## config.mk

```make
export PLATFORM = asap7
export DESIGN_NAME = signature_accumulator_flat
export DESIGN_NICKNAME = d
export VERILOG_FILES = /design/src/rtl/signature_accumulator_pkg.sv /design/src/rtl/signature_accumulator_if.sv /design/src/rtl/signature_accumulator_scrambler.sv /design/src/rtl/signature_accumulator.sv /design/src/flat_wrapper.sv
export SDC_FILE = /design/constraint.sdc
export NUM_CORES = 1
export LEC_CHECK = 0
export ABC_AREA = 1
export BUFFER_PORTS_ARGS = -buffer_cell BUFx2_ASAP7_75t_R
export CAP_MARGIN = 40
export CORE_ASPECT_RATIO = 0.8
export CORE_MARGIN = 1
export CORE_UTILIZATION = 59
export CORNER = BC
export CTS_CLUSTER_DIAMETER = 25
export DETAILED_ROUTE_END_ITERATION = 8
export GPL_ROUTABILITY_DRIVEN = 0
export GPL_TIMING_DRIVEN = 1
export PLACE_DENSITY = 0.88
export SYNTH_ARGS = -nofsm -noshare
export SYNTH_HDL_FRONTEND = slang
export SYNTH_SLANG_ARGS = --single-unit
```

## constraint.sdc

```tcl
# times in ps, capacitances in fF
create_clock -name clk -period 420 [get_ports clk]
set_input_delay 42 -clock clk [delete_from_list [all_inputs] [get_ports clk]]
set_output_delay 42 -clock clk [all_outputs]
set_load 2 [all_outputs]
```

## src/rtl/signature_accumulator_pkg.sv

```systemverilog
// Shared types and helpers for the signature accumulator: FSM state encoding
// and a width-generic left-rotate.
package signature_accumulator_pkg;

  typedef enum logic [1:0] {
    ST_IDLE = 2'd0,
    ST_RUN  = 2'd1,
    ST_DONE = 2'd2
  } state_e;

  // Rotates the low w bits of v left by r; bits above w must be zero on entry.
  function automatic logic [63:0] rotl(input logic [63:0] v, input int unsigned w,
                                       input int unsigned r);
    logic [63:0] mask;
    mask = (w >= 64) ? '1 : ((64'd1 << w) - 64'd1);
    return ((v << r) | (v >> (w - r))) & mask;
  endfunction

endpackage

```

## src/rtl/signature_accumulator_if.sv

```systemverilog
// Control/observation bundle of the signature accumulator; the block is the
// slave, whoever drives runs and golden values is the master.
interface signature_accumulator_if #(
  parameter int DATA_W = 8,
  parameter int ACC_W  = 16,
  parameter int CNT_W  = 8,
  parameter int N_CH   = 4
);
  logic                     start;
  logic                     abort;
  logic                     free_run;
  logic [DATA_W-1:0]        seed;
  logic [N_CH*DATA_W-1:0]   ch_data;
  logic [ACC_W-1:0]         expected;
  logic                     snap_req;
  logic [CNT_W-1:0]         stimulus;
  logic [ACC_W-1:0]         signature;
  logic [ACC_W-1:0]         snap_sig;
  logic                     snap_valid;
  logic                     busy;
  logic                     done;
  logic                     match;

  modport master (
    output start, abort, free_run, seed, ch_data, expected, snap_req,
    input  stimulus, signature, snap_sig, snap_valid, busy, done, match
  );

  modport slave (
    input  start, abort, free_run, seed, ch_data, expected, snap_req,
    output stimulus, signature, snap_sig, snap_valid, busy, done, match
  );
endinterface

```

## src/rtl/signature_accumulator_scrambler.sv

```systemverilog
// Folds the seed and every observation channel together with XOR.
module sig_scrambler #(
  parameter int DATA_W = 8,
  parameter int N_CH   = 4
) (
  input  logic [DATA_W-1:0]      seed_i,
  input  logic [N_CH*DATA_W-1:0] ch_data_i,
  output logic [DATA_W-1:0]      scrambled_o
);
  always_comb begin
    scrambled_o = seed_i;
    for (int c = 0; c < N_CH; c++) scrambled_o ^= ch_data_i[c*DATA_W +: DATA_W];
  end
endmodule

```

## src/rtl/signature_accumulator.sv

```systemverilog
// Counter-driven signature accumulator: each RUN cycle adds the scrambled
// observation into the low byte of the signature and rotates it left.
module signature_accumulator
  import signature_accumulator_pkg::*;
#(
  parameter int DATA_W = 8,
  parameter int ACC_W  = 16,
  parameter int CNT_W  = 8,
  parameter int N_CH   = 4,
  parameter int ROT    = 1
) (
  input  logic                    clk,
  input  logic                    reset,
  signature_accumulator_if.slave  bus
);
  state_e             state_q, state_d;
  logic [CNT_W-1:0]   stim_q, stim_d;
  logic [ACC_W-1:0]   sig_q, sig_d, snap_q, snap_d, upd;
  logic               snap_vld_q, snap_vld_d, done_q, done_d, match_q, match_d;
  logic               fr_q, fr_d;
  logic [DATA_W-1:0]  scrambled, sum;

  sig_scrambler #(.DATA_W(DATA_W), .N_CH(N_CH)) u_scr (
    .seed_i      (bus.seed),
    .ch_data_i   (bus.ch_data),
    .scrambled_o (scrambled)
  );

  // Carry out of the low field is dropped; the upper field passes untouched.
  assign sum = sig_q[DATA_W-1:0] + scrambled;
  assign upd = ACC_W'(rotl(64'({sig_q[ACC_W-1:DATA_W], sum}), ACC_W, ROT));

  always_comb begin
    state_d    = state_q;
    stim_d     = stim_q;
    sig_d      = sig_q;
    fr_d       = fr_q;
    done_d     = 1'b0;
    match_d    = match_q;
    snap_d     = bus.snap_req ? sig_q : snap_q;
    snap_vld_d = bus.snap_req;
    case (state_q)
      ST_IDLE: if (bus.start) begin
        stim_d  = '0;
        sig_d   = '0;
        fr_d    = bus.free_run;
        state_d = ST_RUN;
      end
      ST_RUN: begin
        if (bus.abort) begin
          state_d = ST_IDLE;
        end else if (!(&stim_q)) begin
          sig_d  = upd;
          stim_d = stim_q + CNT_W'(1);
        end else begin
          // End of pass: signature holds; free-run wraps, one-shot finishes.
          done_d  = 1'b1;
          match_d = (sig_q == bus.expected);
          if (fr_q) stim_d = '0;
          else      state_d = ST_DONE;
        end
      end
      ST_DONE: state_d = ST_IDLE;
      default: state_d = ST_IDLE;
    endcase
  end

  always_ff @(posedge clk) begin
    if (!reset) begin
      state_q    <= ST_IDLE;
      stim_q     <= '0;
      sig_q      <= '0;
      snap_q     <= '0;
      snap_vld_q <= 1'b0;
      done_q     <= 1'b0;
      match_q    <= 1'b0;
      fr_q       <= 1'b0;
    end else begin
      state_q    <= state_d;
      stim_q     <= stim_d;
      sig_q      <= sig_d;
      snap_q     <= snap_d;
      snap_vld_q <= snap_vld_d;
      done_q     <= done_d;
      match_q    <= match_d;
      fr_q       <= fr_d;
    end
  end

  assign bus.stimulus   = stim_q;
  assign bus.signature  = sig_q;
  assign bus.snap_sig   = snap_q;
  assign bus.snap_valid = snap_vld_q;
  assign bus.busy       = (state_q == ST_RUN);
  assign bus.done       = done_q;
  assign bus.match      = match_q;
endmodule

```

## src/flat_wrapper.sv

```systemverilog
// flat-port wrapper written by rule: the top's interface ports become plain ports
module signature_accumulator_flat import signature_accumulator_pkg::*;
#(
  parameter int DATA_W = 8,
  parameter int ACC_W  = 16,
  parameter int CNT_W  = 8,
  parameter int N_CH   = 4,
  parameter int ROT    = 1
)
  (clk, reset, bus_start, bus_abort, bus_free_run, bus_seed, bus_ch_data, bus_expected, bus_snap_req, bus_stimulus, bus_signature, bus_snap_sig, bus_snap_valid, bus_busy, bus_done, bus_match);
  signature_accumulator_if #(.DATA_W(DATA_W), .ACC_W(ACC_W), .CNT_W(CNT_W), .N_CH(N_CH)) bus_i ();
  input  logic clk;
  input  logic reset;
  input wire logic [$bits(bus_i.start)-1:0] bus_start;
  input wire logic [$bits(bus_i.abort)-1:0] bus_abort;
  input wire logic [$bits(bus_i.free_run)-1:0] bus_free_run;
  input wire logic [$bits(bus_i.seed)-1:0] bus_seed;
  input wire logic [$bits(bus_i.ch_data)-1:0] bus_ch_data;
  input wire logic [$bits(bus_i.expected)-1:0] bus_expected;
  input wire logic [$bits(bus_i.snap_req)-1:0] bus_snap_req;
  output wire logic [$bits(bus_i.stimulus)-1:0] bus_stimulus;
  output wire logic [$bits(bus_i.signature)-1:0] bus_signature;
  output wire logic [$bits(bus_i.snap_sig)-1:0] bus_snap_sig;
  output wire logic [$bits(bus_i.snap_valid)-1:0] bus_snap_valid;
  output wire logic [$bits(bus_i.busy)-1:0] bus_busy;
  output wire logic [$bits(bus_i.done)-1:0] bus_done;
  output wire logic [$bits(bus_i.match)-1:0] bus_match;
  assign bus_i.start = bus_start;
  assign bus_i.abort = bus_abort;
  assign bus_i.free_run = bus_free_run;
  assign bus_i.seed = bus_seed;
  assign bus_i.ch_data = bus_ch_data;
  assign bus_i.expected = bus_expected;
  assign bus_i.snap_req = bus_snap_req;
  assign bus_stimulus = bus_i.stimulus;
  assign bus_signature = bus_i.signature;
  assign bus_snap_sig = bus_i.snap_sig;
  assign bus_snap_valid = bus_i.snap_valid;
  assign bus_busy = bus_i.busy;
  assign bus_done = bus_i.done;
  assign bus_match = bus_i.match;
  signature_accumulator #(.DATA_W(DATA_W), .ACC_W(ACC_W), .CNT_W(CNT_W), .N_CH(N_CH), .ROT(ROT)) u_core (.clk(clk), .reset(reset), .bus(bus_i));
endmodule
```

==> results of run 1 <==
[report_power, final]
part           internal (mW)  leakage [nW]  switching [mW]
combinational         0.0845          32.4          0.0926
sequential             0.172          7.52         0.00517
clock                 0.0825          1.22          0.0612
total                  0.339          41.1           0.159
[flip-flops by register name, summed over array words and instances, names as in the netlist]
name / flops
u_core.fr_q: 1
u_core.bus.match: 1
u_core.bus.snap_valid: 1
u_core.bus.signature: 16
u_core.bus.done: 1
u_core.state_q: 2
u_core.bus.snap_sig: 16
u_core.bus.stimulus: 8
[cell usage after synthesis (all sizes together)]
master / n / share of area
BUF: 13 / 0.021
XNOR2: 18 / 0.057
DFFHQN: 46 / 0.26
INV: 75 / 0.068
AND4: 3 / 0.0063
OAI21: 20 / 0.046
OR5: 3 / 0.0069
AOI211: 1 / 0.0034
OA21: 3 / 0.0060
NOR2: 25 / 0.045
OA211: 16 / 0.037
FA: 1 / 0.0040
NOR3: 2 / 0.0063
AOI21: 24 / 0.055
AND2: 15 / 0.026
NAND2: 62 / 0.11
AND3: 10 / 0.021
OR2: 1 / 0.0017
XOR2: 46 / 0.15
AO32: 9 / 0.021
AO21: 18 / 0.031
NAND3: 5 / 0.016
[cell type report]
cell class / instances / area share
well taps: 60 / 0.0288
clock inverters: 1 / 0.00527
flip-flops and latches: 46 / 0.220
repair buffers: 105 / 0.126
inverters: 75 / 0.0573
multi-input cells: 282 / 0.542
clock buffers: 7 / 0.0204
[through the flow]
step | utilization | hold slack (ps) | instances
2_1_floorplan | - | 37.6 | 416
3_3_place_gp | 0.710 | 39.0 | 568
3_5_place_dp | 0.710 | 38.7 | 568
4_1_cts | 0.728 | 11.1 | 576
5_1_grt | 0.728 | 9.82 | 576
6_report | 0.728 | 11.6 | 576
[critical path, cell delays in order, from the launching register on]
cell	delay (ps)
DFFHQNx1	52
NOR2x1	15
AND3x2	18
AND3x4	20
NAND2x2	12
NOR2x2	17
NOR2x1	32
NAND2x1	25
INVx2	18
OAI21x1	10
AO21x1	18
AOI21x1	9
[worst paths after layout]
kind,start,end,slack (ps)
worst min register to register,u_core.fr_q,u_core.state_q[1],40
worst max-delay path,u_core.bus.stimulus[0],u_core.bus.signature[4],158
worst max register to register,u_core.bus.stimulus[0],u_core.bus.signature[4],158
worst min-delay path,bus_free_run,u_core.fr_q,12
[per-layer routing]
metal,share of wire,global-route usage,up-vias
M1,-,-,1499
M2,0.35,0.190,1865
M3,0.48,0.176,208
M4,0.12,0.0352,55
M5,0.057,0.0348,0
M6,0,0,0
M7,0,0,-
[cells by family after synthesis]
group | Yosys count
AOI/OAI and AO/OA | 91
buffers and inverters | 88
adders and majority gates | 1
xor gates and xnor gates | 64
and+or+nand+nor | 126
DFF | 46
==> metrics.md, run 1 <==
| Metric | Value |
|---|---|
| Total power draw | `0.498 mW` |
| Clock Latency Late Sink | `43 ps` |
| P_leak | `41.1 nW` |
| Final WS setup | `158 ps` |
| TritonCTS clock tree | `built` |
| Post-CTS Hold Buffers | `0` |
| Synth Area per Inst | `0.122 um2` |
| RSZ-0062 raised after global routing | `no` |
| Starting Density | `0.610` |
| Clock-pin slew on the worst setup and hold paths | `36 ps` |
| Design area | `60.8 um2` |
| Antenna-violating nets left | `0` |
| DRC Markers | `0` |
| Detail Placement HPWL | `786 um` |
| Die Y | `10.3 um` |
| CTS sink cnt | `46` |
| CP arrival | `292 ps` |
| Final Hold Vio Count | `0` |
| Die area | `128 um2` |
| M4 WL post-DR | `106 um` |
| Crit path launch type | `flop` |
| Fraction of layout cells with a size suffix above 1 | `0.440` |
| Clock Skew | `5.19 ps` |
| WL M3 | `438 um` |
| Post-DP Area | `59.3 um2` |
| Area Growth Syn to Fin | `19.4%` |
| Max H-tree Level | `2` |
| Detailed Route WL | `918 um` |
| First-pass GRT wire length | `1530 um` |
| Final Max Slew Viols | `0` |
| Peak VDD IR | `0.00446 V` |
| Fmax | `3820 MHz` |
| Overflow after GRT | `0` |
| Critical Path End Type | `flop` |
| Least-Margin Pin Slew | `101 ps` |
| Placeable Area | `83.5 um2` |
| Post-place setup slack | `144 ps` |
| Hold Path Stages | `2` |
| Sequential fraction of the synthesis area | `0.263` |
| Tcrit/Tclk final | `0.624` |
| CTS root buffer | `BUFx2` |
| Post-synthesis register bit count | `46` |
| Post-CTS sizing | `0` |
| FF/Latch Area | `13.4 um2` |
| 1st-iter DRT viols | `48` |
| Synth warn | `1` |
| Vias | `3627` |
| PortBufs | `105` |
| Count of fill cells added during filler insertion | `441` |
| Vias in the first global route | `3571` |
| Most common cell after layout, fill and taps aside | `BUFx2` |
| Pwr dens | `8180 nW/um2` |
| Min Tclk post-route | `262 ps` |
| Largest net degree at the start of global routing | `38` |
| Multi-input gate area | `33.0 um2` |
| Chip Width | `12.4 um` |
| I/O pin total | `106` |
| Wl on M2 | `321 um` |
| Netlist cell types | `35` |
| Status | `finished clean` |
| Tightest Hold Check Type | `input pin to flop` |
| CP max FO | `11` |
| Max Cap Viol | `0` |
| Worst path required time | `450 ps` |
| Wirelength per Cell | `1.59 um` |
| Synth Instances | `416` |
| Post-synthesis adder-cell area fraction | `0.00401` |
| Post CTS Setup Buffer Count | `0` |
| XOR/XNOR Fraction of Synth Area | `0.204` |
| Clock tree buffer depth | `2` |
| Nets@finish | `578` |
| CP Class | `flop to flop` |
| Reg2reg path depth | `11` |
| Post-synthesis compound-gate area fraction | `0.199` |
| Post-synthesis net count | `479` |
| Row cnt | `30` |
| Detailed-router iteration count before antenna repair | `4` |
| TNS Setup | `0 ps` |
| ANT cells | `0` |
| CTS buffer count | `5` |
| Final Setup Violations | `0` |
| Synthesized area | `50.9 um2` |
| Tot GR Track Use | `0.0893` |
| Largest family of logic cells by synthesized area | `simple AND/OR/NAND/NOR gates` |
| Slew HR | `0.685` |
| Simple logic cell fraction of the synthesized area | `0.241` |
| Most frequent cells in the layout | `110 x BUFx2, 67 x INVx1, 57 x NAND2x1` |
| Drt via density | `6.30` |
Note: power is estimated with default switching activity, not from simulation.
==> run 2: changes to the inputs <==
CORE_UTILIZATION = 49   (was 59)
PLACE_DENSITY = 0.79   (was 0.88)
clock period = 220 ps   (was 420 ps; I/O delays follow)
==> metrics.md, run 2 (synthesized netlist as in run 1, its figures left out) <==
| Metric | Value |
|---|---|
| Status | `finished clean` |
| Clock Latency Late Sink | `43 ps` |
| TritonCTS clock tree | `built` |
| RSZ-0062 raised after global routing | `yes` |
| P_leak | `44.2 nW` |
| Most frequent cells in the layout | `108 x BUFx2, 67 x INVx1, 56 x NAND2x1` |
| Fmax | `4580 MHz` |
| Vias | `3773` |
| WHS Endpoint | `u_core.fr_q` |
| Critical Path End Type | `flop` |
| Vias in the first global route | `3788` |
| Min Tclk post-route | `218 ps` |
| Largest net degree at the start of global routing | `37` |
| Count of fill cells added during filler insertion | `517` |
| Tot GR Track Use | `0.0828` |
| CP max FO | `8` |
| ANT cells | `0` |
| Final Hold Vio Count | `0` |
| Final Max Slew Viols | `0` |
| FF/Latch Area | `13.4 um2` |
| Multi-input gate area | `33.1 um2` |
| Pwr dens | `14300 nW/um2` |
| Worst path required time | `252 ps` |
| Final Setup Violations | `0` |
| Nets@finish | `613` |
| Max Cap Viol | `0` |
| Total placed cells including tap cells | `604` |
| Slew HR | `0.667` |
| Clock tree buffer depth | `2` |
| Total power draw | `0.908 mW` |
| Post-CTS sizing | `0` |
| First-pass GRT wire length | `1620 um` |
| CP Class | `flop to flop` |
| Row cnt | `33` |
| R2R Setup Slk | `2 ps` |
| Max H-tree Level | `2` |
| Overflow after GRT | `0` |
| Clock Skew | `2.63 ps` |
| Most common cell after layout, fill and taps aside | `BUFx2` |
| CTS sink cnt | `46` |
| Area Growth Syn to Fin | `24.8%` |
| Clock-pin slew on the worst setup and hold paths | `20 ps` |
| Peak VDD IR | `0.00436 V` |
| Fraction of layout cells with a size suffix above 1 | `0.477` |
| CP arrival | `251 ps` |
| Tcrit/Tclk final | `0.993` |
| R2R Path End | `u_core.bus.stimulus[0]` |
| Least-Margin Pin Slew | `107 ps` |
| I/O pin total | `106` |
| Detailed Route WL | `972 um` |
| PortBufs | `105` |
| Reg2reg path depth | `11` |
| Crit path launch type | `flop` |
| Wirelength per Cell | `1.58 um` |
| Starting Density | `0.504` |
| Tightest Hold Check Type | `input pin to flop` |
| Finished Layout Cells | `617` |
| Detailed-router iteration count before antenna repair | `4` |
| Detail Placement HPWL | `838 um` |
| DRC Markers | `0` |
| Placeable Area | `101 um2` |
| 1st-iter DRT viols | `57` |
| Chip Width | `13.4 um` |
| HP Start | `bus_free_run` |
| Antenna-violating nets left | `0` |
| Die Y | `11.1 um` |
| CTS root buffer | `BUFx4` |
| CTS buffer count | `5` |
| Worst R2R Start | `u_core.bus.stimulus[2]` |
| Hold Path Stages | `3` |
| Die area | `149 um2` |
| Drt via density | `6.12` |
[run 2: cell types whose count changed in the layout (fill, tap and decap cells not counted), moves of 2 or more]
cell    before  now
BUFx4        0    5
BUFx3        0   33
BUFx24       2    0
BUFx2      110  108
[run 2: metal layers]
metal  GRT usage  wire (um)  vias to the layer above  share of wire
M4        0.0276        107                       53           0.11
M5        0.0285         47                        0          0.048
M6             0          0                        0              0
M3         0.166        458                      232           0.47
M2         0.182        358                     1916           0.37
M1             -          -                     1572              -
M7             0          0                        -              0
[run 2: what timing repair did]
item | CTS | global route
setup endpoints to repair | 5 | 14
setup buffers | 2 | 1
hold endpoints to repair | 2 | 0
pin swaps | 1 | 9
hold buffers | 2 | 0
[run 2: power by group]
part           total, mW  internal [mW]  switching (mW)
logic              0.370          0.184           0.186
registers          0.335          0.327         0.00762
clock network      0.202         0.0950           0.107
[run 2: critical path, stage by stage (launching register included)]
cell      delay, ps
DFFHQNx1         47
INVx4            10
AND3x4           21
AND3x4           21
NAND2x2           9
NOR2x2           16
INVx3             7
OAI21x1          15
NAND2x2          16
BUFx3            18
OA21x2           13
AOI211x1         11
[run 2: layout make-up]
| class | count | share of cell area |
|---|---|---|
| tap | 66 | 0.0303 |
| timing repair buffer | 140 | 0.168 |
| sequential | 46 | 0.211 |
| inverter | 75 | 0.0548 |
| clock buffer | 7 | 0.0128 |
| multi-input combinational | 282 | 0.521 |
| clock inverter | 1 | 0.00161 |
[run 2: worst max path at each step]
stage | slack [ps] | startpoint | end | cells after the start
2_1_floorplan | -8 | bus_ch_data[16] | u_core.bus.signature[5] | 12
3_3_place_gp | -21 | bus_ch_data[16] | u_core.bus.signature[5] | 13
3_5_place_dp | -23 | bus_ch_data[16] | u_core.bus.signature[5] | 13
4_1_cts | 3 | u_core.bus.stimulus[0] | u_core.bus.stimulus[0] | 11
5_1_grt | -6 | u_core.bus.stimulus[2] | u_core.bus.stimulus[6] | 11
6_report | 2 | u_core.bus.stimulus[2] | u_core.bus.stimulus[0] | 11
[run 2: stage by stage]
step	worst slack (ps)	TNS, ps	utilization	cell area [um2]	hold slack [ps]
3_5_place_dp	-23.0	-56.7	0.616	62.2	39.7
3_3_place_gp	-21.1	-45.5	0.616	62.2	38.7
2_1_floorplan	-7.94	-26.1	-	51.1	27.6
4_1_cts	3.08	0	0.628	63.5	4.31
5_1_grt	-6.09	-32.4	0.629	63.6	3.91
6_report	1.63	0	0.629	63.6	4.76
==> run 3: changes to the inputs <==
ABC_AREA = default   (was 1)
CORE_UTILIZATION = 47   (was 49)
PLACE_DENSITY = 0.78   (was 0.79)
SKIP_CTS_REPAIR_TIMING = 1   (was default)
==> metrics.md, run 3 <==
| Metric | Value |
|---|---|
| Status | `finished clean` |
| Most numerous cell in the Yosys netlist | `INVx1` |
| Synth warn | `1` |
| Min Tclk post-route | `210 ps` |
| Vias in the first global route | `3176` |
| Sequential fraction of the synthesis area | `0.317` |
| ANT cells | `0` |
| Wirelength per Cell | `1.71 um` |
| Yosys top cell area share | `0.317` |
| Count of fill cells added during filler insertion | `458` |
| Reg2reg path depth | `8` |
| Fmax | `4770 MHz` |
| Multi-input gate area | `25.7 um2` |
| Largest stage delay, worst path | `47 ps` |
| Critical Path End Type | `flop` |
| Antenna-violating nets left | `0` |
| Slew HR | `0.688` |
| I/O pin total | `106` |
| Row cnt | `31` |
| CP arrival | `251 ps` |
| Starting Density | `0.478` |
| Most common cell after layout, fill and taps aside | `BUFx2` |
| Max H-tree Level | `2` |
| Sequence of cells on the critical path | `OR3x1, OR4x1, OR2x2, OA21x2, AND2x4, AND3x1, AO21x1, AND2x2` |
| Synth Area per Inst | `0.132 um2` |
| Fraction of layout cells with a size suffix above 1 | `0.554` |
| Overflow after GRT | `0` |
| Post-synthesis register bit count | `46` |
| Max Cap Viol | `0` |
| CP max FO | `5` |
| Peak VDD IR | `0.00688 V` |
| Detailed-router iteration count before antenna repair | `4` |
| Tightest Hold Check Type | `input pin to flop` |
| TritonCTS clock tree | `built` |
| Worst path required time | `261 ps` |
| TNS Setup | `0 ps` |
| CTS sink cnt | `46` |
| PortBufs | `105` |
| Final Max Slew Viols | `0` |
| Hold Path Stages | `3` |
| R2R Path End | `u_core.bus.stimulus[6]` |
| Final Setup Violations | `0` |
| Pwr dens | `15800 nW/um2` |
| RSZ-0062 raised after global routing | `no` |
| WHS Endpoint | `u_core.state_q[1]` |
| Final Hold Vio Count | `0` |
| Die area | `132 um2` |
| Final WS setup | `10.3 ps` |
| Post-place setup slack | `-32.8 ps` |
| Synth Instances | `322` |
| CP Class | `flop to flop` |
| Synthesized area | `42.4 um2` |
| HP Start | `bus_abort` |
| Detailed Route WL | `860 um` |
| Placeable Area | `88.6 um2` |
| Dominant cell type by area after synthesis | `DFFHQNx1` |
| Top FF cell, synth | `DFFHQNx1` |
| CTS buffer count | `5` |
| Total placed cells including tap cells | `495` |
| Clock Latency Late Sink | `43 ps` |
| Detail Placement HPWL | `735 um` |
| Clock-pin slew on the worst setup and hold paths | `33 ps` |
| Crit-path slowest cell | `DFFHQNx1` |
| Clock tree buffer depth | `2` |
| Largest net degree at the start of global routing | `34` |
| DRC Markers | `0` |
| FF/Latch Area | `13.4 um2` |
| R2R Setup Slk | `10 ps` |
| Chip Width | `12.6 um` |
| Tcrit/Tclk final | `0.953` |
| Post-synthesis net count | `385` |
| First-pass GRT wire length | `1390 um` |
| Die Y | `10.5 um` |
| Synth top area cells | `DFFHQNx1 32%, XNOR2x2 12%, XNOR2x1 7.0%` |
| P_leak | `38.0 nW` |
| Worst R2R Start | `u_core.bus.stimulus[4]` |
| Netlist cell types | `32` |
| Nets@finish | `504` |
| Async SR Flop Fraction | `0` |
| 1st-iter DRT viols | `58` |
| Total power draw | `0.850 mW` |
| Least-Margin Pin Slew | `99.9 ps` |
| Vias | `3121` |
| Top cells by count, synth | `52 x INVx1, 46 x DFFHQNx1, 33 x XNOR2x2` |
| Area Growth Syn to Fin | `27.2%` |
| Tot GR Track Use | `0.0800` |
| Drt via density | `6.19` |
| Crit path launch type | `flop` |
| Clock Skew | `4.68 ps` |
| CTS root buffer | `BUFx2` |
| Most frequent cells in the layout | `111 x BUFx2, 52 x INVx1, 46 x DFFHQNx1` |
| Finished Layout Cells | `504` |
-- run 3: changes by cell type in the layout (fill, tap and decap cells not counted), moves of 10 or more --
cell	before	now
AOI21x1	24	2
NAND2x1	56	21
INVx1	67	52
OAI21x1	20	3
BUFx3	33	18
XOR2x2	40	9
AO22x1	0	10
NOR2x1	23	6
XNOR2x1	2	17
XNOR2x2	16	33
-- run 3: power breakdown --
group	switching (mW)	leakage (nW)	internal, mW	total, mW
Combinational	0.114	29.5	0.162	0.276
Clock	0.112	0.984	0.127	0.239
Sequential	0.00835	7.52	0.327	0.336
Total	0.235	38.0	0.616	0.850
-- run 3: logic make-up after synthesis --
| logic type | synth area share |
|---|---|
| simple gates | 0.174 |
| compound gates | 0.185 |
| buf+inv | 0.0778 |
| xor+xnor | 0.229 |
| flops | 0.317 |
| fa+ha+maj | 0.0172 |
-- run 3: metrics by stage --
stage               utilization  cell area [um2]  hold slack, ps
finish                    0.608             53.9            6.63
global placement          0.595             52.7            35.7
floorplan                     -             42.4            33.1
global route              0.608             53.9            6.58
CTS                       0.607             53.8           -1.81
detailed placement        0.595             52.7            36.6
-- run 3: area by class of cell --
cell class | count | area share
repair buffers | 126 | 0.178
flip-flops and latches | 46 | 0.249
multi-input cells | 210 | 0.476
well taps | 62 | 0.0335
inverters | 52 | 0.0422
clock buffers | 7 | 0.0192
clock inverters | 1 | 0.00189
-- run 3: worst max-delay path: cells and delay by family (launching register included) --
family	cells	cell delay [ps]
and+or+nand+nor	6	122
AOI/OAI and AO/OA	2	39
DFF	1	47
-- run 3: per-layer routing --
metal | global-route usage | wire length, um
M2 | 0.181 | 348
M3 | 0.151 | 378
M4 | 0.0311 | 88
M5 | 0.0283 | 45
M6 | 0 | 0
M7 | 0 | 0
-- run 3: worst max-delay path by stage --
| stage | slack (ps) | cells after the start | from | to |
|---|---|---|---|---|
| after global placement | -29 | 12 | bus_ch_data[24] | u_core.bus.signature[7] |
| after global routing | 6 | 8 | u_core.bus.stimulus[4] | u_core.bus.stimulus[6] |
| after detailed placement | -33 | 12 | bus_ch_data[24] | u_core.bus.signature[7] |
| after floorplan | -20 | 11 | bus_ch_data[16] | u_core.bus.signature[7] |
| after CTS | 11 | 8 | u_core.bus.stimulus[3] | u_core.bus.stimulus[2] |
| final | 10 | 8 | u_core.bus.stimulus[4] | u_core.bus.stimulus[6] |
